$ cat config.mk
export PLATFORM = ihp-sg13g2
export DESIGN_NAME = gray_sobel_frame_ctrl
export DESIGN_NICKNAME = d
export VERILOG_FILES = /design/src/rtl/gray_sobel_ctrl_pkg.sv /design/src/rtl/gray_sobel_flush_gen.sv /design/src/rtl/gray_sobel_frame_ctrl.sv
export VERILOG_INCLUDE_DIRS = /design/src /design/src/rtl
export SDC_FILE = /design/constraint.sdc
export NUM_CORES = 1
export LEC_CHECK = 0
export ABC_AREA = 1
export BUFFER_PORTS_ARGS = -buffer_cell sg13g2_buf_4
export CAP_MARGIN = 20
export CORE_MARGIN = 18
export CORE_UTILIZATION = 55
export CTS_CLUSTER_DIAMETER = 60
export DETAILED_ROUTE_END_ITERATION = 12
export GPL_TIMING_DRIVEN = 0
export PLACE_DENSITY = 0.93
export SYNTH_ARGS = -nofsm -noshare
export SYNTH_HDL_FRONTEND = slang
export SYNTH_HIERARCHICAL = 1
export SYNTH_SLANG_ARGS = --single-unit
$ cat constraint.sdc
create_clock -name clk_i -period 1.4 [get_ports clk_i]
set_clock_uncertainty 0.15 [all_clocks]
set_input_delay 0.14 -clock clk_i [delete_from_list [all_inputs] [get_ports clk_i]]
set_output_delay 0.14 -clock clk_i [all_outputs]
set_load 0.01 [all_outputs]
$ cat src/rtl/parameters.svh
// ============================================================================
// File    : parameters.svh
// Brief   : Global pixel width shared by the grayscale/Sobel pipeline.
// Rev     : 1.0 - initial release
// ============================================================================
`default_nettype none
`ifndef GRAY_SOBEL_PARAMETERS_SVH
`define GRAY_SOBEL_PARAMETERS_SVH
`define MAX_PIXEL_BITS 8
`endif
`default_nettype wire

$ cat src/rtl/gray_sobel_ctrl_pkg.sv
// ============================================================================
// Module  : gray_sobel_ctrl_pkg
// Brief   : Frame sequencer state encoding and processing-mode constants.
// Rev     : 1.0 - initial release
// ============================================================================
`default_nettype none

package gray_sobel_ctrl_pkg;

    typedef enum logic [2:0] {
        IDLE  = 3'd0,
        LOAD  = 3'd1,
        FLUSH = 3'd2,
        DRAIN = 3'd3,
        DONE  = 3'd4
    } state_t;

    localparam logic [1:0] MODE_BYPASS     = 2'b00;
    localparam logic [1:0] MODE_GRAY       = 2'b01;
    localparam logic [1:0] MODE_SOBEL      = 2'b10;
    localparam logic [1:0] MODE_GRAY_SOBEL = 2'b11;

endpackage

`default_nettype wire

$ cat src/rtl/gray_sobel_flush_gen.sv
// ============================================================================
// Module  : gray_sobel_flush_gen
// Brief   : Paces FLUSH_PX zero-pixel strobes, one every FLUSH_GAP cycles.
// Rev     : 1.0 - initial release
// ============================================================================
`default_nettype none

module gray_sobel_flush_gen #(
    parameter int FLUSH_PX  = 9,
    parameter int FLUSH_GAP = 1
) (
    input  logic clk_i,
    input  logic nreset_i,
    input  logic start_i,
    output logic px_vld_o,
    output logic done_o
);

    localparam int FCW = $clog2(FLUSH_PX + 1);
    localparam int GCW = $clog2(FLUSH_GAP + 1);

    localparam logic [FCW-1:0] c_last_px    = FCW'(FLUSH_PX - 1);
    localparam logic [GCW-1:0] c_gap_reload = GCW'(FLUSH_GAP - 1);

    logic           r_active;
    logic [FCW-1:0] r_cnt;
    logic [GCW-1:0] r_gap;
    logic           w_emit;

    // Gap timer loads zero on start so the first pixel goes out immediately.
    assign w_emit   = r_active && (r_gap == '0);
    assign px_vld_o = w_emit;
    assign done_o   = w_emit && (r_cnt == c_last_px);

    always_ff @(posedge clk_i or negedge nreset_i) begin
        if (!nreset_i) begin
            r_active <= 1'b0;
            r_cnt    <= '0;
            r_gap    <= '0;
        end else if (start_i) begin
            r_active <= 1'b1;
            r_cnt    <= '0;
            r_gap    <= '0;
        end else if (r_active) begin
            if (w_emit) begin
                r_gap <= c_gap_reload;
                if (r_cnt == c_last_px) begin
                    r_active <= 1'b0;
                end else begin
                    r_cnt <= r_cnt + FCW'(1);
                end
            end else begin
                r_gap <= r_gap - GCW'(1);
            end
        end
    end

endmodule

`default_nettype wire

$ cat src/rtl/gray_sobel_frame_ctrl.sv
// ============================================================================
// Module  : gray_sobel_frame_ctrl
// Brief   : Frame sequencer between SPI pixel I/O and the gray/Sobel datapath.
// Rev     : 1.0 - initial release
// ============================================================================
`include "parameters.svh"
`default_nettype none

module gray_sobel_frame_ctrl
    import gray_sobel_ctrl_pkg::*;
#(
    parameter int IMG_WIDTH  = 8,
    parameter int IMG_HEIGHT = 8,
    parameter int FLUSH_PX   = IMG_WIDTH + 1,
    parameter int FLUSH_GAP  = 1,
    parameter int TIMEOUT    = 1024
) (
    input  logic                       clk_i,
    input  logic                       nreset_i,
    input  logic [1:0]                 select_i,
    input  logic                       start_i,
    input  logic                       in_px_rdy_i,
    input  logic [`MAX_PIXEL_BITS-1:0] in_pixel_i,
    output logic [1:0]                 dp_select_o,
    output logic                       dp_start_sobel_o,
    output logic                       dp_px_rdy_o,
    output logic [`MAX_PIXEL_BITS-1:0] dp_pixel_o,
    input  logic                       dp_px_rdy_i,
    input  logic [`MAX_PIXEL_BITS-1:0] dp_pixel_i,
    output logic                       out_px_rdy_o,
    output logic [`MAX_PIXEL_BITS-1:0] out_pixel_o,
    output logic                       busy_o,
    output logic                       frame_done_o,
    output logic                       overrun_o,
    output logic                       timeout_o
);

    localparam int PB  = `MAX_PIXEL_BITS;
    localparam int N   = IMG_WIDTH * IMG_HEIGHT;
    localparam int CW  = $clog2(N + 1);
    localparam int WCW = $clog2(TIMEOUT + 1);

    localparam logic [CW-1:0]  c_n       = CW'(N);
    localparam logic [CW-1:0]  c_n_last  = CW'(N - 1);
    localparam logic [WCW-1:0] c_wd_last = WCW'(TIMEOUT - 1);

    state_t          r_state;
    state_t          w_state_nxt;
    logic [1:0]      r_mode;
    logic [CW-1:0]   r_in_cnt;
    logic [CW-1:0]   r_out_cnt;
    logic [WCW-1:0]  r_wdog;
    logic            r_overrun;
    logic            r_timeout;
    logic            r_dp_px_rdy;
    logic [PB-1:0]   r_dp_pixel;
    logic            r_out_px_rdy;
    logic [PB-1:0]   r_out_pixel;

    logic            w_active;
    logic            w_in_accept;
    logic            w_out_accept;
    logic            w_flush_start;
    logic            w_flush_px;
    logic            w_flush_done;
    logic            w_wd_expire;

    assign w_active     = (r_state == LOAD) || (r_state == FLUSH) || (r_state == DRAIN);
    assign w_in_accept  = (r_state == LOAD) && in_px_rdy_i;
    assign w_out_accept = w_active && dp_px_rdy_i && (r_out_cnt != c_n);

    gray_sobel_flush_gen #(
        .FLUSH_PX  (FLUSH_PX),
        .FLUSH_GAP (FLUSH_GAP)
    ) u_flush_gen (
        .clk_i    (clk_i),
        .nreset_i (nreset_i),
        .start_i  (w_flush_start),
        .px_vld_o (w_flush_px),
        .done_o   (w_flush_done)
    );

    always_ff @(posedge clk_i or negedge nreset_i) begin
        if (!nreset_i) begin
            r_state <= IDLE;
        end else begin
            r_state <= w_state_nxt;
        end
    end

    always_comb begin
        w_state_nxt   = r_state;
        w_flush_start = 1'b0;
        w_wd_expire   = 1'b0;
        case (r_state)
            IDLE: begin
                if (start_i) begin
                    w_state_nxt = LOAD;
                end
            end
            LOAD: begin
                if (w_in_accept && (r_in_cnt == c_n_last)) begin
                    if (r_mode[1]) begin
                        w_state_nxt   = FLUSH;
                        w_flush_start = 1'b1;
                    end else begin
                        w_state_nxt = DRAIN;
                    end
                end
            end
            FLUSH: begin
                if (w_flush_done) begin
                    w_state_nxt = DRAIN;
                end
            end
            DRAIN: begin
                // Completion is checked first so it wins over a coincident expiry.
                if (r_out_cnt == c_n) begin
                    w_state_nxt = DONE;
                end else if (!dp_px_rdy_i && (r_wdog == c_wd_last)) begin
                    w_state_nxt = DONE;
                    w_wd_expire = 1'b1;
                end
            end
            DONE: begin
                w_state_nxt = IDLE;
            end
            default: begin
                w_state_nxt = IDLE;
            end
        endcase
    end

    always_ff @(posedge clk_i or negedge nreset_i) begin
        if (!nreset_i) begin
            r_mode       <= MODE_BYPASS;
            r_in_cnt     <= '0;
            r_out_cnt    <= '0;
            r_wdog       <= '0;
            r_overrun    <= 1'b0;
            r_timeout    <= 1'b0;
            r_dp_px_rdy  <= 1'b0;
            r_dp_pixel   <= '0;
            r_out_px_rdy <= 1'b0;
            r_out_pixel  <= '0;
        end else begin
            if ((r_state == IDLE) && start_i) begin
                r_mode    <= select_i;
                r_in_cnt  <= '0;
                r_out_cnt <= '0;
                r_overrun <= 1'b0;
                r_timeout <= 1'b0;
            end else begin
                if (w_in_accept) begin
                    r_in_cnt <= r_in_cnt + CW'(1);
                end
                if (w_out_accept) begin
                    r_out_cnt <= r_out_cnt + CW'(1);
                end
                if (in_px_rdy_i && (r_state != LOAD)) begin
                    r_overrun <= 1'b1;
                end
                if (w_wd_expire) begin
                    r_timeout <= 1'b1;
                end
            end

            if ((r_state == DRAIN) && !dp_px_rdy_i) begin
                r_wdog <= r_wdog + WCW'(1);
            end else begin
                r_wdog <= '0;
            end

            r_dp_px_rdy  <= w_in_accept || w_flush_px;
            r_dp_pixel   <= w_in_accept ? in_pixel_i : '0;
            r_out_px_rdy <= w_out_accept;
            r_out_pixel  <= w_out_accept ? dp_pixel_i : '0;
        end
    end

    assign dp_select_o      = r_mode;
    assign dp_start_sobel_o = w_active && r_mode[1];
    assign dp_px_rdy_o      = r_dp_px_rdy;
    assign dp_pixel_o       = r_dp_pixel;
    assign out_px_rdy_o     = r_out_px_rdy;
    assign out_pixel_o      = r_out_pixel;
    assign busy_o           = (r_state != IDLE);
    assign frame_done_o     = (r_state == DONE);
    assign overrun_o        = r_overrun;
    assign timeout_o        = r_timeout;

endmodule

`default_nettype wire

$ cat ihp-sg13g2_excerpts/config.mk
# Some lines of ihp-sg13g2/config.mk
# The design's config.mk overrides what is set with ?=.
export DONT_USE_CELLS += \
sg13g2_lgcp_1 \
sg13g2_sighold \
sg13g2_slgcp_1 \
sg13g2_dfrbp_2
export IO_PLACER_V ?= Metal2
export IO_PLACER_H ?= Metal3
export MIN_ROUTING_LAYER    ?= Metal2
export MAX_ROUTING_LAYER    ?= Metal5
$ cat ihp-sg13g2_excerpts/tech.lef
# Some lines of ihp-sg13g2/lef/sg13g2_tech.lef
LAYER Metal2
  TYPE ROUTING ;
  DIRECTION VERTICAL ;
  PITCH 0.48 ;
  WIDTH 0.20 ;
END Metal2
LAYER Metal3
  TYPE ROUTING ;
  DIRECTION HORIZONTAL ;
  PITCH 0.42 ;
  WIDTH 0.20 ;
END Metal3
LAYER Metal4
  TYPE ROUTING ;
  DIRECTION VERTICAL ;
  PITCH 0.48 ;
  WIDTH 0.20 ;
END Metal4
LAYER Metal5
  TYPE ROUTING ;
  DIRECTION HORIZONTAL ;
  PITCH 0.42 ;
  WIDTH 0.20 ;
END Metal5
# Some lines of ihp-sg13g2/lef/sg13g2_stdcell.lef
SITE CoreSite
  CLASS CORE ;
  SIZE 0.48 BY 3.78 ;
END CoreSite
$ cat ihp-sg13g2_excerpts/setRC.tcl
# Some lines of ihp-sg13g2/setRC.tcl
# Resistance in kohm and capacitance in pF, per um of wire. Final timing uses extracted values instead.
set_layer_rc -layer Metal2 -resistance 2.53519E-03 -capacitance 1.69121E-04
set_layer_rc -layer Metal3 -resistance 1.54329E-03 -capacitance 1.82832E-04
set_layer_rc -layer Metal4 -resistance 6.31424E-04 -capacitance 1.66454E-04
set_layer_rc -layer Metal5 -resistance 6.84051E-04 -capacitance 8.57431E-05
set_wire_rc -signal -resistance 2.07259E-03 -capacitance 1.73072E-04
set_wire_rc -clock -resistance 2.48603E-03 -capacitance 1.44812E-04
$ cat ihp-sg13g2_excerpts/cells.lib
/* Excerpt of the cell library that the flow read, with its values unchanged. It holds, for a
   selection of cell families, the type with the most total area after synthesis of run 1. Some
   cells of the worst setup path after layout of run 1 are included. Delay tables are given for some
   arcs of that path, cut to the rows and columns near its slews and loads. Further tables are
   examples, with their first few index points only. Everything else is left out. */
/* ihp-sg13g2/lib/sg13g2_stdcell_typ_1p20V_25C.lib */
library (sg13g2_stdcell_typ_1p20V_25C) {
  delay_model : table_lookup;
  capacitive_load_unit (1,pf);
  leakage_power_unit : "1pW";
  time_unit : "1ns";
  voltage_unit : "1V";
  input_threshold_pct_fall : 50;
  input_threshold_pct_rise : 50;
  nom_temperature : 25;
  nom_voltage : 1.2;
  output_threshold_pct_fall : 50;
  output_threshold_pct_rise : 50;
  slew_lower_threshold_pct_fall : 20;
  slew_lower_threshold_pct_rise : 20;
  slew_upper_threshold_pct_fall : 80;
  slew_upper_threshold_pct_rise : 80;
  operating_conditions (sg13g2_stdcell_typ_1p20V_25C) {
    process : 1;
    temperature : 25;
    voltage : 1.2;
  }
  power_lut_template (POWER_7x7ds1) {
    variable_1 : input_transition_time;
    variable_2 : total_output_net_capacitance;
  }
  lu_table_template (TIMING_DELAY_7x7ds1) {
    variable_1 : input_net_transition;
    variable_2 : total_output_net_capacitance;
  }
  power_lut_template (passive_POWER_7x1ds1) {
    variable_1 : input_transition_time;
  }
  cell (sg13g2_a21oi_2) {
    area : 14.5152;
    pin (Y) {
      direction : "output";
      function : "!((A1*A2)+B1)";
      timing () {
        related_pin : "A2";
        timing_sense : negative_unate;
        timing_type : combinational;
        cell_fall (TIMING_DELAY_7x7ds1) {
          index_1 ("0.0966, 0.174");
          index_2 ("0.001, 0.0468, 0.078");
          values ( \
            "0.0687005, 0.175312, 0.239961", \
            "0.0866366, 0.20758, 0.274904" \
          );
        }
      }
    }
    pin (A1) {
      direction : "input";
      capacitance : 0.00581304;
    }
    pin (A2) {
      direction : "input";
      capacitance : 0.00608028;
    }
    pin (B1) {
      direction : "input";
      capacitance : 0.00564011;
    }
  }
  cell (sg13g2_buf_16) {
    area : 45.36;
    pin (X) {
      direction : "output";
      function : "A";
      timing () {
        related_pin : "A";
        timing_sense : positive_unate;
        timing_type : combinational;
        cell_fall (TIMING_DELAY_7x7ds1) {
          index_1 ("0.0186, 0.0966, 0.174");
          index_2 ("0.001, 0.3744, 0.624");
          values ( \
            "0.0631229, 0.12956, 0.165312", \
            "0.100157, 0.167888, 0.203552", \
            "0.124746, 0.194519, 0.230303" \
          );
        }
      }
    }
    pin (A) {
      direction : "input";
      capacitance : 0.0170499;
    }
  }
  cell (sg13g2_dfrbpq_1) {
    area : 48.9888;
    cell_leakage_power : 510.516;
    pin (Q) {
      direction : "output";
      function : "IQ";
    }
    pin (CLK) {
      direction : "input";
      capacitance : 0.00276968;
      internal_power () {
        rise_power (passive_POWER_7x1ds1) {
          index_1 ("0.0186, 0.0966");
          values ( \
            "0.0110468, 0.0106605" \
          );
        }
      }
    }
    pin (D) {
      direction : "input";
      capacitance : 0.00141962;
    }
    pin (RESET_B) {
      direction : "input";
      capacitance : 0.00508666;
    }
    ff (IQ,IQN) {
      clear : "RESET_B'";
      clocked_on : "CLK";
      next_state : "D";
    }
  }
  cell (sg13g2_dfrbpq_2) {
    area : 50.8032;
    pin (Q) {
      direction : "output";
      function : "IQ";
      timing () {
        related_pin : "CLK";
        timing_sense : non_unate;
        timing_type : rising_edge;
        cell_rise (TIMING_DELAY_7x7ds1) {
          index_1 ("0.0186, 0.0966");
          index_2 ("0.001, 0.0468");
          values ( \
            "0.167479, 0.239245", \
            "0.205028, 0.276785" \
          );
        }
      }
    }
    pin (CLK) {
      direction : "input";
      capacitance : 0.00277906;
    }
    pin (D) {
      direction : "input";
      capacitance : 0.00142328;
    }
    pin (RESET_B) {
      direction : "input";
      capacitance : 0.00513072;
    }
    ff (IQ,IQN) {
      clear : "RESET_B'";
      clocked_on : "CLK";
      next_state : "D";
    }
  }
  cell (sg13g2_inv_1) {
    area : 5.4432;
    cell_leakage_power : 63.0032;
    pin (Y) {
      direction : "output";
      function : "!(A)";
    }
    pin (A) {
      direction : "input";
      capacitance : 0.00286745;
    }
  }
  cell (sg13g2_inv_4) {
    area : 10.8864;
    pin (Y) {
      direction : "output";
      function : "!(A)";
      timing () {
        related_pin : "A";
        timing_sense : negative_unate;
        timing_type : combinational;
        cell_fall (TIMING_DELAY_7x7ds1) {
          index_1 ("0.0186, 0.0966, 0.174");
          index_2 ("0.001, 0.0936");
          values ( \
            "0.0162646, 0.0721143", \
            "0.0319803, 0.117677", \
            "0.0399339, 0.151627" \
          );
        }
      }
    }
    pin (A) {
      direction : "input";
      capacitance : 0.0112211;
    }
  }
  cell (sg13g2_nand2_1) {
    area : 7.2576;
    cell_leakage_power : 81.2456;
    pin (Y) {
      direction : "output";
      function : "!(A*B)";
    }
    pin (A) {
      direction : "input";
      capacitance : 0.00288593;
    }
    pin (B) {
      direction : "input";
      capacitance : 0.00297812;
    }
  }
  cell (sg13g2_nand2_2) {
    area : 10.8864;
    pin (Y) {
      direction : "output";
      function : "!(A*B)";
      timing () {
        related_pin : "A";
        timing_sense : negative_unate;
        timing_type : combinational;
        cell_fall (TIMING_DELAY_7x7ds1) {
          index_1 ("0.0186, 0.0966");
          index_2 ("0.001, 0.0468, 0.078");
          values ( \
            "0.027759, 0.128487, 0.194985", \
            "0.0486642, 0.169885, 0.237191" \
          );
        }
      }
    }
    pin (A) {
      direction : "input";
      capacitance : 0.00559162;
    }
    pin (B) {
      direction : "input";
      capacitance : 0.00571313;
    }
  }
  cell (sg13g2_nand3b_1) {
    area : 12.7008;
    pin (Y) {
      direction : "output";
      function : "!(!A_N*B*C)";
      timing () {
        related_pin : "A_N";
        timing_sense : positive_unate;
        timing_type : combinational;
        cell_fall (TIMING_DELAY_7x7ds1) {
          index_1 ("0.0186, 0.0966");
          index_2 ("0.001, 0.0234, 0.039");
          values ( \
            "0.0761481, 0.214057, 0.307378", \
            "0.107709, 0.245637, 0.339225" \
          );
        }
      }
    }
    pin (A_N) {
      direction : "input";
      capacitance : 0.00222256;
    }
    pin (B) {
      direction : "input";
      capacitance : 0.00297309;
    }
    pin (C) {
      direction : "input";
      capacitance : 0.00298984;
    }
  }
  cell (sg13g2_nor2_1) {
    area : 7.2576;
    cell_leakage_power : 82.9235;
    pin (Y) {
      direction : "output";
      function : "!(A+B)";
      internal_power () {
        related_pin : "B";
        rise_power (POWER_7x7ds1) {
          index_1 ("0.0186, 0.0966");
          index_2 ("0.001, 0.0234");
          values ( \
            "0.00214703, 0.00254861", \
            "0.00206685, 0.00230515" \
          );
        }
      }
    }
    pin (A) {
      direction : "input";
      capacitance : 0.00304068;
    }
    pin (B) {
      direction : "input";
      capacitance : 0.00291906;
    }
  }
  cell (sg13g2_nor2_2) {
    area : 10.8864;
    pin (Y) {
      direction : "output";
      function : "!(A+B)";
      timing () {
        related_pin : "B";
        timing_sense : negative_unate;
        timing_type : combinational;
        cell_fall (TIMING_DELAY_7x7ds1) {
          index_1 ("0.0186, 0.0966, 0.174, 0.3294");
          index_2 ("0.001, 0.0234");
          values ( \
            "0.0197571, 0.0476104", \
            "0.0386333, 0.0870498", \
            "0.0485818, 0.112864", \
            "0.060578, 0.150354" \
          );
        }
      }
    }
    pin (A) {
      direction : "input";
      capacitance : 0.00580332;
    }
    pin (B) {
      direction : "input";
      capacitance : 0.00560432;
    }
  }
}
# Word level (Yosys, flattened, before mapping)
# Index checks and enable logic that the tools add are counted.
# Widths: inputs -> output; s select.
[totals]
register_bits = 56
out_inout_bits = 25
elab_cells = 95
[op_classes]
n_addsub = 5
n_eq_ne = 15
muxes = 35
bitwise_logic = 1
n_reduce_logical = 25
[op_table]
columns = ["operator", "count"]
rows = [
  ["$mux 7", 4],
  ["$mux 1", 18],
  ["$mux 4", 4],
  ["$mux 8", 2],
  ["$mux 3", 5],
  ["$add 7x1->7 const B", 2],
  ["$pmux 3 s4", 1],
  ["$reduce_bool 2->1", 6],
  ["$add 11x1->11 const B", 1],
  ["$eq 11x10->1 const B", 1],
  ["$logic_and 1x1->1", 11],
  ["$mux 11", 1],
  ["$eq 7x6->1 const B", 1],
  ["$eq 7x7->1 const B", 1],
  ["$ne 7x7->1 const B", 1],
  ["$eq 3x2->1 const B", 2],
  ["$ne 2x1->1 const B", 3],
  ["$ne 3x1->1 const B", 2],
  ["$add 4x1->4 const B", 1],
  ["$eq 4x4->1 const B", 1],
  ["$reduce_and 4->1", 1],
  ["$eq 3x1->1 const B", 1],
  ["$eq 3x3->1 const B", 1],
  ["$logic_not 3->1", 1],
  ["7 further kinds", 9],
]

# Longest topological paths before layout
# Gate-level depths: netlist of run 1.
[logic_depth]
word_depth = 7
depth_mapped = 10
depth_no_buf = 10

# Hierarchy
# Netlist of run 1, hierarchy kept.
[modules_own_cells]
columns = ["mod", "instances", "cells_per_inst", "area_per_inst_um2", "seq_area_each_um2"]
rows = [
  ["gray_sobel_frame_ctrl", 1, 218, 3850.2, 2449.4],
  ["gray_sobel_flush_gen", 1, 35, 529.8, 293.9],
]

# Worst setup path before layout of run 1
# OpenSTA, ideal clock, no wires.
[synth_path]
kind = "register -> register"
from = "register r_wdog[0]"
to = "register r_state[1]"
setup_time_ps = 119
arrival_ps = 1001
setup_slack_ps = 130
stages_incl_launch_ff = 10
period_less_slack_ps = 1270
cell_sequence = "dfrbpq_1 > nand2_2 > nor3_2 > nand4_1 > nor3_2 > nand4_1 > nand2_2 > nand2_2 > nand2_1 > nand2_1"
[synth_between]
elab_chain_cells = 4
[synth_lines]
columns = ["item", "line", "source"]
rows = [
  ["start: declaration", "gray_sobel_frame_ctrl.sv:52", "logic [WCW-1:0] r_wdog;"],
  ["start signal: assignment", "gray_sobel_frame_ctrl.sv:169", "r_wdog <= r_wdog + WCW'(1);"],
  ["$eq 11x10->1", "gray_sobel_frame_ctrl.sv:120", "end else if (!dp_px_rdy_i && (r_wdog == c_wd_last)) begin"],
  ["$logic_and 1x1->1", "gray_sobel_frame_ctrl.sv:120", ""],
  ["$ne 3x1->1 (no source line)", "--", ""],
  ["$reduce_and 4->1 (no source line)", "--", ""],
  ["end signal: assignment", "gray_sobel_frame_ctrl.sv:87", "r_state <= w_state_nxt;"],
  ["end: declaration", "gray_sobel_frame_ctrl.sv:47", "state_t r_state;"],
]
# Every way passes these cells.
# A chain may end at the register's enable or synchronous reset.

# Final worst setup path of run 1
[layout_path]
from = "register r_state[0]"
to = "register r_out_cnt[5]"
[layout_between]
elab_chain_cells = 6
elab_cells_between_ends = 11
classes_between = "eq/ne (3); mux (1); reduce/logical (7)"
[layout_lines]
columns = ["item", "line", "source"]
rows = [
  ["$eq 3x1->1 / $eq 3x2->1 (equally long branches)", "gray_sobel_frame_ctrl.sv:68", "assign w_active = (r_state == LOAD) || (r_state == FLUSH) || (r_state == DRAIN);"],
  ["$logic_or 1x1->1", "gray_sobel_frame_ctrl.sv:68", ""],
  ["$logic_or 1x1->1 *", "gray_sobel_frame_ctrl.sv:68", ""],
  ["$logic_and 1x1->1 * (2 in series)", "gray_sobel_frame_ctrl.sv:70", "assign w_out_accept = w_active && dp_px_rdy_i && (r_out_cnt != c_n);"],
  ["net w_out_accept", "gray_sobel_frame_ctrl.sv:62", "logic w_out_accept;"],
  ["$reduce_bool 2->1 (no source line) *", "--", ""],
  ["end signal: assignment", "gray_sobel_frame_ctrl.sv:158", "r_out_cnt <= r_out_cnt + CW'(1);"],
  ["end: declaration", "gray_sobel_frame_ctrl.sv:51", "logic [CW-1:0] r_out_cnt;"],
]
# Mark *: on every way through the listed nets, which the timed path passes. The rest lies on a longest branch.

# Use of the excerpt's cells after synthesis of run 1
[synth_cells_by_type]
columns = ["lib_cell", "count", "total_area_um2"]
rows = [
  ["dfrbpq_1", 56, 2743.4],
  ["nor2_1", 32, 232.2],
  ["inv_1", 35, 190.5],
  ["nand2_1", 24, 174.2],
  ["nor2_2", 6, 65.3],
  ["nand2_2", 4, 43.5],
  ["nand3b_1", 1, 12.7],
  ["inv_4", 1, 10.9],
  ["types not in the excerpt (15)", 94, 907.2],
  ["all cells", 253, 4380.0],
]

# Slew, load and delay along the final worst setup path of run 1
# With extracted wires. A load is pins plus wire; the timer also models wire resistance, so a delay can differ from the table's value at that load.
[layout_path_start]
kind = "register -> register"
launch_clock_arrival_ns = 0.2372
[layout_path_arcs]
columns = ["lib_cell", "pins", "edges", "input_wire_delay_ns", "in_slew_ns", "load_cap_pF", "cell_delay_ns", "out_arrival_ns"]
rows = [
  ["dfrbpq_2", "CLK -> Q", "rise -> rise", 0.0000, 0.0572, 0.0443, 0.2533, 0.4904],
  ["nor2_2", "B -> Y", "rise -> fall", 0.0009, 0.0996, 0.0145, 0.0684, 0.5598],
  ["nand3b_1", "A_N -> Y", "fall -> fall", 0.0001, 0.0452, 0.0095, 0.1394, 0.6993],
  ["nor2_2", "A -> Y", "fall -> rise", 0.0001, 0.1047, 0.0168, 0.1173, 0.8167],
  ["inv_4", "A -> Y", "rise -> fall", 0.0001, 0.0904, 0.0284, 0.0550, 0.8718],
  ["buf_16", "A -> X", "fall -> fall", 0.0006, 0.0391, 0.0434, 0.0804, 0.9528],
  ["nor2_2", "A -> Y", "fall -> rise", 0.0003, 0.0243, 0.0171, 0.0895, 1.0426],
  ["nand2_2", "A -> Y", "rise -> fall", 0.0002, 0.0929, 0.0180, 0.0921, 1.1349],
  ["nor2_2", "A -> Y", "fall -> rise", 0.0002, 0.0738, 0.0214, 0.1213, 1.2564],
  ["a21oi_2", "A2 -> Y", "rise -> fall", 0.0002, 0.1074, 0.0108, 0.0944, 1.3511],
  ["nor3_2", "C -> Y", "fall -> rise", 0.0002, 0.0601, 0.0053, 0.0783, 1.4295],
]
[layout_path_end]
arrival_ns = 1.4296
required_time_ns = 1.3578
setup_slack_ns = -0.0718

==> results.md, run 1 <==
* Root Driver: buf_4
* Power per Cell Area at 731 mW/mm^2
* Max Freq at ~680 MHz
* FILL cells at ~230
* WL final at ~12000 um
* Worst vdd ir at 0.00574 V
* DP HPWL at between 6000 and 7000 um
* YS warnings at 4
* Gr ovfl total at 0
* TritonCTS Buffers at 9
* Routability cong. at ~0.47
* DRT Metal2 WL at 6060 um
* Sequential fraction of the synthesis area at between 60 and 70%
* Ports at 48
* Worst skew pair latency at around 240 ps
* Critical path class: reg -> reg
* Avg WL per Cell at between 30 and 40 um
* Maximum clock path buffer count at 2
* DRC errors left at 0
* Pleak at 165 nW
* Synth area leaders: dfrbpq_1, nor2_1, nor3_1
* Netlist cell types at 23
* Share of cells above drive strength 1 at ~30%
* Yosys reg bits at 56
* Startpoint class of the critical path: flop
* Die height at around 130 um
* Die ar. at 0.0157 mm^2
* Worst-margin pin slew at about 260 ps
* Largest net degree at the start of global routing at 9
* Via density at about 6.7
* Failing checks: negative setup slack
* Die W at about 130 um
* Fin. Hold Viols at 0
* Tap cells at 0
* First-pass GRT wire length at 15600 um
* TritonRoute pass-1 iters at 5
* Initial core utilization at 56.7%
* Worst EP arrival at roughly 1400 ps
* Max-fanout violation count at 0
* Max-Cap Viols at 0
* RSZ-0062 raised after global routing: yes
* Port buffer count at 47
* Fin crit period at 1470 ps
* Total core area at just under 0.008 mm^2
* Synth area leader: dfrbpq_1
* Gr usage total at under 10%
* Status: finished, violations left
* Hold endpoint: out_pixel_o[1]
* Worst setup margin at -71.8 ps
* Mean Syn Cell Area at about 17 um^2
* Clock slew at reported path FFs at ~60 ps
* Class of the worst hold path: in -> reg
* Most frequent cells in the layout: buf_4, dfrbpq_1, buf_1
* Reg-to-reg slack, setup at -70 ps
* Vias at around 2500
* Finish-stage setup viols at 14
* CTS H-tree depth at 3
* Final period util at 105%
* Area fraction of the dominant cell type after synthesis at 62.6%
* Max transition margin at 89.5%
* Commonest non-fill, non-tap cell in the layout: buf_4
* Layout area overhead at 39.2%
* Hold Path Cell Cnt at 5
* R2r startpoint: r_state[0]
* R2R Path End: r_out_cnt[5]
* Initial DRC count at between 200 and 250
* ANT cells at 0
* Syn Inst Count at approximately 250
* Antenna violations before repair at 0
* Clock sink count at between 50 and 60
* Final nets at ~400
* Mapped Area at roughly 0.0044 mm^2
* Rows at 23
* R2R depth at 10
* Required @ worst endpoint at approximately 1400 ps
* Vias in the first global route at 2222
* Hold path start: dp_px_rdy_i
* Final Util at between 70 and 80%
* Max-slew violation count at 0
* CTS tree: done
* Min Hold Slack at 58.4 ps
* Routed wire length on Metal4 at about 1500 um
* Metal3 wire len at 4500 um
* Final ANT Viol Nets at 0
* Largest fanout on the critical path at 8
* Critical Path End Type: flop
* Syn nets at approximately 280
kinds of logic (layout without fill, tap and decap cells):
family          Yosys count  count (layout)  synth area share, %
flops                    56              56                 62.6
xor+xnor                  2               2                0.663
buf+inv                  40             170                 5.26
simple gates            136             136                 27.3
compound gates           18              18                 3.73
mux                       1               1                0.414
synthesized netlist by cell type:
cell       n
nand4_1    6
xnor2_1    2
dfrbpq_1  56
nand2_1   24
buf_1      2
nand3b_1   1
inv_1     35
nor2_2     6
and2_1     1
a21oi_1    9
nor4_1     3
nand2_2    4
mux2_1     1
o21ai_1    9
and3_1     1
nor2_1    32
inv_2      2
nand2b_1   4
inv_4      1
nand3_1    7
nor3_2     3
nor3_1    24
nor2b_1   20
critical path, stage by stage, from the launching register on:
cell and delay [ps]:
dfrbpq_2 250, nor2_2 70, nand3b_1 140, nor2_2 120, inv_4 60, buf_16 80, nor2_2 90, nand2_2 90
nor2_2 120, a21oi_2 90, nor3_2 80
how the worst max path moves through the flow:
stage               startpoint              endpoint  slack (ps)  cells after the start
floorplan            r_wdog[0]            r_state[1]         130                      9
global placement    r_state[0]  u_flush_gen/r_cnt[1]         -80                      9
detailed placement  r_state[1]          r_out_cnt[5]        -160                     10
CTS                 r_state[0]          r_out_cnt[5]          -3                     10
global route        r_state[0]            r_state[1]        -160                     10
finish              r_state[0]          r_out_cnt[5]         -70                     10
area by class of cell:
class,count,area [um^2],area share [%]
Sequential cell,56,2750,45.2
Multi-Input combinational cell,157,1520,24.9
Timing Repair Buffer,121,1450,23.8
Inverter,38,230,3.78
Clock buffer,9,131,2.14
Buffer,2,14.5,0.238
report_power, final:
group	total (W)	switching, W	internal [W]
Sequential	0.00269	0.000145	0.00254
Clock	0.000604	0.000366	0.000238
Combinational	0.00116	0.000615	0.000548
Total	0.00446	0.00113	0.00333
registers in the layout, summed over array words and instances (netlist names):
signal,count
dp_pixel_o,8
dp_px_rdy_o,1
dp_select_o,2
out_pixel_o,8
out_px_rdy_o,1
overrun_o,1
r_in_cnt,7
r_out_cnt,7
r_state,3
r_wdog,11
timeout_o,1
u_flush_gen/r_active,1
u_flush_gen/r_cnt,4
u_flush_gen/r_gap,1
what timing repair did:
item / CTS / global route
setup buffers: 14 / 29
setup endpoints to repair: 22 / 26
hold buffers: 20 / 0
resized for setup: 11 / 35
pin swaps: 6 / 16
endpoints found under the hold margin: 20 / 0
layer usage:
metal   track usage, %  vias to the layer above  share of wire, %
Metal3            11.4                      218                37
Metal2            25.4                     1207                50
Metal4            1.23                        7                13
Metal5               0                        -              0.18
Metal1               -                     1116                 -
through the flow:
step	setup WS, ps	area, um^2	TNS [ps]	power, W	std cells
2_1_floorplan	130	4380	0	0.00309	253
3_3_place_gp	-80.5	5060	-104	0.00346	300
3_5_place_dp	-159	5160	-1300	0.00353	314
4_1_cts	-3.06	5760	-3.06	0.00415	357
5_1_grt	-165	6100	-2040	0.00461	383
6_report	-71.8	6100	-522	0.00446	383
No activity file was read; power rests on OpenSTA's default activity.
==> inputs of run 2 (changes only) <==
--- a/config.mk
+++ b/config.mk
@@ -9,12 +9,14 @@
 export ABC_AREA = 1
 export BUFFER_PORTS_ARGS = -buffer_cell sg13g2_buf_4
 export CAP_MARGIN = 20
+export CELL_PAD_IN_SITES_DETAIL_PLACEMENT = 1
+export CELL_PAD_IN_SITES_GLOBAL_PLACEMENT = 1
 export CORE_MARGIN = 18
-export CORE_UTILIZATION = 55
+export CORE_UTILIZATION = 44
 export CTS_CLUSTER_DIAMETER = 60
 export DETAILED_ROUTE_END_ITERATION = 12
 export GPL_TIMING_DRIVEN = 0
-export PLACE_DENSITY = 0.93
+export PLACE_DENSITY_LB_ADDON = 0.1
 export SYNTH_ARGS = -nofsm -noshare
 export SYNTH_HDL_FRONTEND = slang
 export SYNTH_HIERARCHICAL = 1
==> run 2 against run 1 <==
The run now ends clean. Sequential power hardly changed. Critical path depth did not move. Sequential share of layout area is 2.0 points higher. Hold slack gained 8.3 ps. Design area decreased by 4.5%. Routed wire length shrank 27%. Power down 5.6%. Die area is 18% higher. First-iteration DRC count down 51%. Register-to-register slack gained 100 ps. Fmax grew 7.5%. Non-clock buffer count down 22. Largest cell class unchanged.
==> results.md, run 2 (same netlist as run 1, synthesis figures left out) <==
* Status: completed
* Rows at 26
* Fin crit period at ~1400 ps
* Finish-stage setup viols at 0
* First-pass GRT wire length at around 14000 um
* Max-slew violation count at 0
* Final ANT Viol Nets at 0
* Tap cells at 0
* Total core area at between 0.009 and 0.01 mm^2
* Via density at 5.44
* DRC errors left at 0
* Final Util at about three fifths
* Post-route insts no fill at approximately 360
* Worst vdd ir at 0.00718 V
* Max-fanout violation count at 0
* Vias in the first global route at approximately 2100
* Most frequent cells in the layout: buf_4, dfrbpq_1, inv_1
* Largest fanout on the critical path at 6
* Die ar. at roughly 0.018 mm^2
* Slowest cell on the critical path: dfrbpq_2
* Post-Place Worst Slack at -170 ps
* Final nets at between 300 and 400
* Commonest non-fill, non-tap cell in the layout: buf_4
* Avg WL per Cell at about 25 um
* Initial core utilization at roughly 45%
* Fin. Hold Viols at 0
* Delay of the slowest critical-path stage at ~220 ps
* Largest register FFs at 11
* Share of cells above drive strength 1 at 25.8%
* Die W at 136 um
* CTS tree: done
* Power per Cell Area at slightly above 700 mW/mm^2
* Die height at about 140 um
* Clock slew at reported path FFs at about 50 ps
* Top reg by flops: r_wdog
* Worst EP arrival at approximately 1300 ps
* DP HPWL at between 6000 and 7000 um
* Pleak at around 250 nW
* R2r startpoint: r_state[0]
* Required @ worst endpoint at 1370 ps
* Placed cells at approximately 310
* Class of the worst hold path: in -> async
* TritonCTS Buffers at 9
* Critical Path, Cell by Cell: inv_2 -> nor3_2 -> nand2_2 -> nor2_2 -> nand4_1 -> buf_2 -> a21oi_2 -> nand2_2 -> nand2_2 -> nand2_1
* Largest net degree at the start of global routing at 9
* Worst skew pair latency at 230 ps
* Max-Cap Viols at 0
* RSZ-0062 raised after global routing: yes
* Vias at between 1500 and 2000
* Antenna violations before repair at 0
* Ports at 48
* ANT cells at 0
* Final period util at between 90 and 100%
* Max transition margin at 90.5%
* WL final at approximately 9000 um
* Worst-margin pin slew at ~240 ps
* Critical path class: reg -> reg
* Clock sink count at 56
* Critical Path End Type: flop
* CTS H-tree depth at 3
* Worst setup margin at 31.1 ps
* Worst Setup SP: r_state[0]
* TritonRoute pass-1 iters at 3
* Gr usage total at under 10%
* Min Hold Slack at 66.7 ps
* Gr ovfl total at 0
* Cell mode on critical path: nand2_2
* Routability cong. at between 0.4 and 0.5
* Max Freq at between 700 and 800 MHz
* Initial DRC count at around 110
* Layout area overhead at 33.0%
* Maximum clock path buffer count at 2
* FILL cells at about 630
* Root Driver: buf_4
* Startpoint class of the critical path: flop
* Port buffer count at 47
==> run 2: repair_timing <==
action                                  in CTS  in global routing
pin swaps                                    5                 15
setup buffers                                7                 12
endpoints found under the setup margin      20                 22
hold buffers                                20                  0
gates resized for setup                      6                 15
hold endpoints to repair                    22                  0
==> run 2: through the flow <==
step	area [um^2]	setup TNS (ps)	power, W
global placement	5060	-664	0.00349
detailed placement	5160	-1640	0.00355
floorplan	4380	0	0.00309
CTS	5690	-2.38	0.00417
global route	5820	-486	0.00442
finish	5820	0	0.00420
==> run 2: layer usage <==
metal   wire [um]  vias to the layer above  global-route usage [%]
Metal2       5240                      886                    18.3
Metal1          -                     1074                       -
Metal4         21                        0                       0
Metal3       3630                        4                    9.97
Metal5          0                        -                       0
==> run 2: worst paths after layout <==
check | endpoint | slack, ps | cells past startpoint
setup reg to reg | r_state[0] | 30 | 10
min in group clk_i | dp_select_o[1] | 100 | 5
hold / removal | r_wdog[9] | 70 | 2
max in group asynchronous | dp_pixel_o[5] | 470 | 4
hold reg to reg | r_wdog[0] | 120 | 1
setup / recovery | r_state[0] | 30 | 10
==> run 2: area by class of cell <==
class / count / area, um^2 / share of cell area (%)
Buffer: 2 / 14.5 / 0.249
Inverter: 38 / 220 / 3.77
Clock buffer: 9 / 131 / 2.24
Sequential cell: 56 / 2750 / 47.2
Timing Repair Buffer: 99 / 1240 / 21.3
Multi-Input combinational cell: 157 / 1470 / 25.2
==> run 2: where the power goes <==
part	switching, W	internal [W]	total, W
sequential	0.000113	0.00254	0.00266
combinational	0.000514	0.000471	0.000985
clock	0.000326	0.000237	0.000563
==> run 2: worst max-delay path, delay by kind of cell (launching register included) <==
| family | cells | cell delay (ps) |
|---|---|---|
| buffers and inverters | 2 | 160 |
| AOI/OAI and AO/OA | 1 | 110 |
| and+or+nand+nor | 7 | 620 |
| DFF | 1 | 220 |
==> inputs of run 3 (changes only) <==
--- a/config.mk
+++ b/config.mk
@@ -12,7 +12,7 @@
 export CELL_PAD_IN_SITES_DETAIL_PLACEMENT = 1
 export CELL_PAD_IN_SITES_GLOBAL_PLACEMENT = 1
 export CORE_MARGIN = 18
-export CORE_UTILIZATION = 44
+export CORE_UTILIZATION = 39
 export CTS_CLUSTER_DIAMETER = 60
 export DETAILED_ROUTE_END_ITERATION = 12
 export GPL_TIMING_DRIVEN = 0
==> constraint.sdc (replaced) <==
create_clock -name clk_i -period 1.19 [get_ports clk_i]
set_clock_uncertainty 0.15 [all_clocks]
set_input_delay 0.119 -clock clk_i [delete_from_list [all_inputs] [get_ports clk_i]]
set_output_delay 0.119 -clock clk_i [all_outputs]
set_load 0.01 [all_outputs]
==> run 3 against run 2 <==
The run now ends with negative setup slack unresolved. First-iteration DRC count up 35%. Routed wire length up 6.1%. Cell count up 10%. Critical path depth down 1. Die area up 9.3%. Design area up 11%. Sequential share of layout area down 4.4 points. Fmax down 1.5%.
==> results.md, run 3 (same netlist as run 1, synthesis figures left out) <==
* Status: finished, violations left
* Failing checks: negative setup slack
* Fin. Hold Viols at 0
* FILL cells at 696
* Largest fanout on the critical path at 3
* Post-Place Worst Slack at -391 ps
* Fin crit period at between 1000 and 1500 ps
* Final ANT Viol Nets at 0
* Critical path class: reg -> reg
* DP HPWL at 6200 um
* Area after DPL at 0.00517 mm^2
* Class of the worst hold path: in -> reg
* Max-Cap Viols at 0
* ANT cells at 0
* Startpoint class of the critical path: flop
* Initial DRC count at 142
* Share of cells above drive strength 1 at roughly two fifths
* Port buffer count at 47
* TritonCTS Buffers at 9
* Via density at 5.22
* Routability cong. at 0.451
* Power per Cell Area at around 840 mW/mm^2
* Worst-margin pin slew at ~260 ps
* R2R depth at 9
* Clock slew at reported path FFs at 50 ps
* Required @ worst endpoint at ~1200 ps
* Top reg by flops: r_wdog
* Die W at approximately 140 um
* Final period util at 117%
* Vias in the first global route at ~2300
* Worst skew pair latency at between 200 and 250 ps
* Post-route insts no fill at 398
* Root Driver: buf_4
* Total core area at 0.0108 mm^2
* Maximum clock path buffer count at 2
* Min Hold Slack at 21.6 ps
* Finish-stage setup viols at 19
* Worst setup margin at -199 ps
* Gr ovfl total at 0
* Clock sink count at 56
* Vias at 2077
* Initial core utilization at around 41%
* Layout area overhead at 47.1%
* Worst vdd ir at between 0.005 and 0.006 V
* Placed cells at approximately 310
* DRC errors left at 0
* WL final at roughly 9400 um
* Ports at 48
* Die height at roughly 140 um
* CTS tree: done
* Final nets at around 420
* Die ar. at a little over 0.02 mm^2
* Gr usage total at ~6.5%
* Final instance area at 0.00644 mm^2
* Avg WL per Cell at approximately 24 um
* Rows at 27
* Max Freq at roughly 700 MHz
* Most frequent cells in the layout: buf_4, buf_1, dfrbpq_1
* CTS H-tree depth at 3
* Pleak at ~280 nW
* TritonRoute pass-1 iters at 4
* Max-fanout violation count at 0
* Largest net degree at the start of global routing at 9
* RSZ-0062 raised after global routing: yes
* Setup TNS Final at -2030 ps
* Hold Path Cell Cnt at 4
* Max transition margin at 89.7%
* Worst EP arrival at 1350 ps
* Commonest non-fill, non-tap cell in the layout: buf_4
* Critical Path End Type: flop
* First-pass GRT wire length at 14700 um
* Antenna violations before repair at 0
* Largest register FFs at 11
* Tap cells at 0
* Max-slew violation count at 0
## run 3: cell types whose count changed in the layout (fill, tap and decap cells not counted), moves of 5 or more
cell and change:
nor2_1 -6, nand2_1 -10, inv_1 -10, nand2_2 +10, dfrbpq_2 +6, dfrbpq_1 -6
nor3_1 -12, inv_2 +6, nor3_2 +12, nor2_2 +6, buf_1 +23, buf_2 +5
## run 3: final timing paths
kind                             start            end  slack (ps)
max in group asynchronous     nreset_i  dp_pixel_o[5]         240
max reg2reg                  r_wdog[1]      timeout_o        -200
min reg2reg                  overrun_o      overrun_o         140
min                        dp_px_rdy_i   out_px_rdy_o          20
min in group asynchronous     nreset_i      r_wdog[9]          70
max                          r_wdog[1]      timeout_o        -200
## run 3: area by class of cell
type	instances	area [um^2]	share of cell area, %
sequential	56	2760	42.8
multi-input combinational	157	1640	25.4
timing repair buffer	131	1610	24.9
inverter	38	252	3.91
clock buffer	14	167	2.59
buffer	2	21.8	0.338
## run 3: power breakdown
group	internal, W	switching, W
Combinational	0.000803	0.000730
Sequential	0.00299	0.000136
Clock	0.000326	0.000401
Total	0.00412	0.00127
## run 3: metal layers
metal	global-route usage (%)	wire [um]	up-vias
Metal3	9.41	3650	8
Metal5	0	0	-
Metal1	-	-	1144
Metal4	0	35	0
Metal2	17.7	5740	925
## run 3: what timing repair did
item	CTS	global route
pin swaps	14	28
cloned	0	0
hold buffers	20	1
setup buffers	27	27
endpoints found under the setup margin	51	45
endpoints found under the hold margin	20	3
resized for setup	22	68
## run 3: metrics by stage
step                utilization (%)  total power (W)
floorplan                         -          0.00365
global placement               47.1          0.00413
detailed placement             48.0          0.00419
CTS                            55.1          0.00507
global route                   59.8          0.00567
finish                         59.8          0.00539
## run 3: worst max-delay path: stages (launching register included)
cell and delay (ps):
dfrbpq_1 210, nand2_2 80, nor3_2 120, nand4_1 100, buf_2 110, nor3_2 80
nand4_1 160, buf_1 100, nand2b_1 80, a21oi_1 60
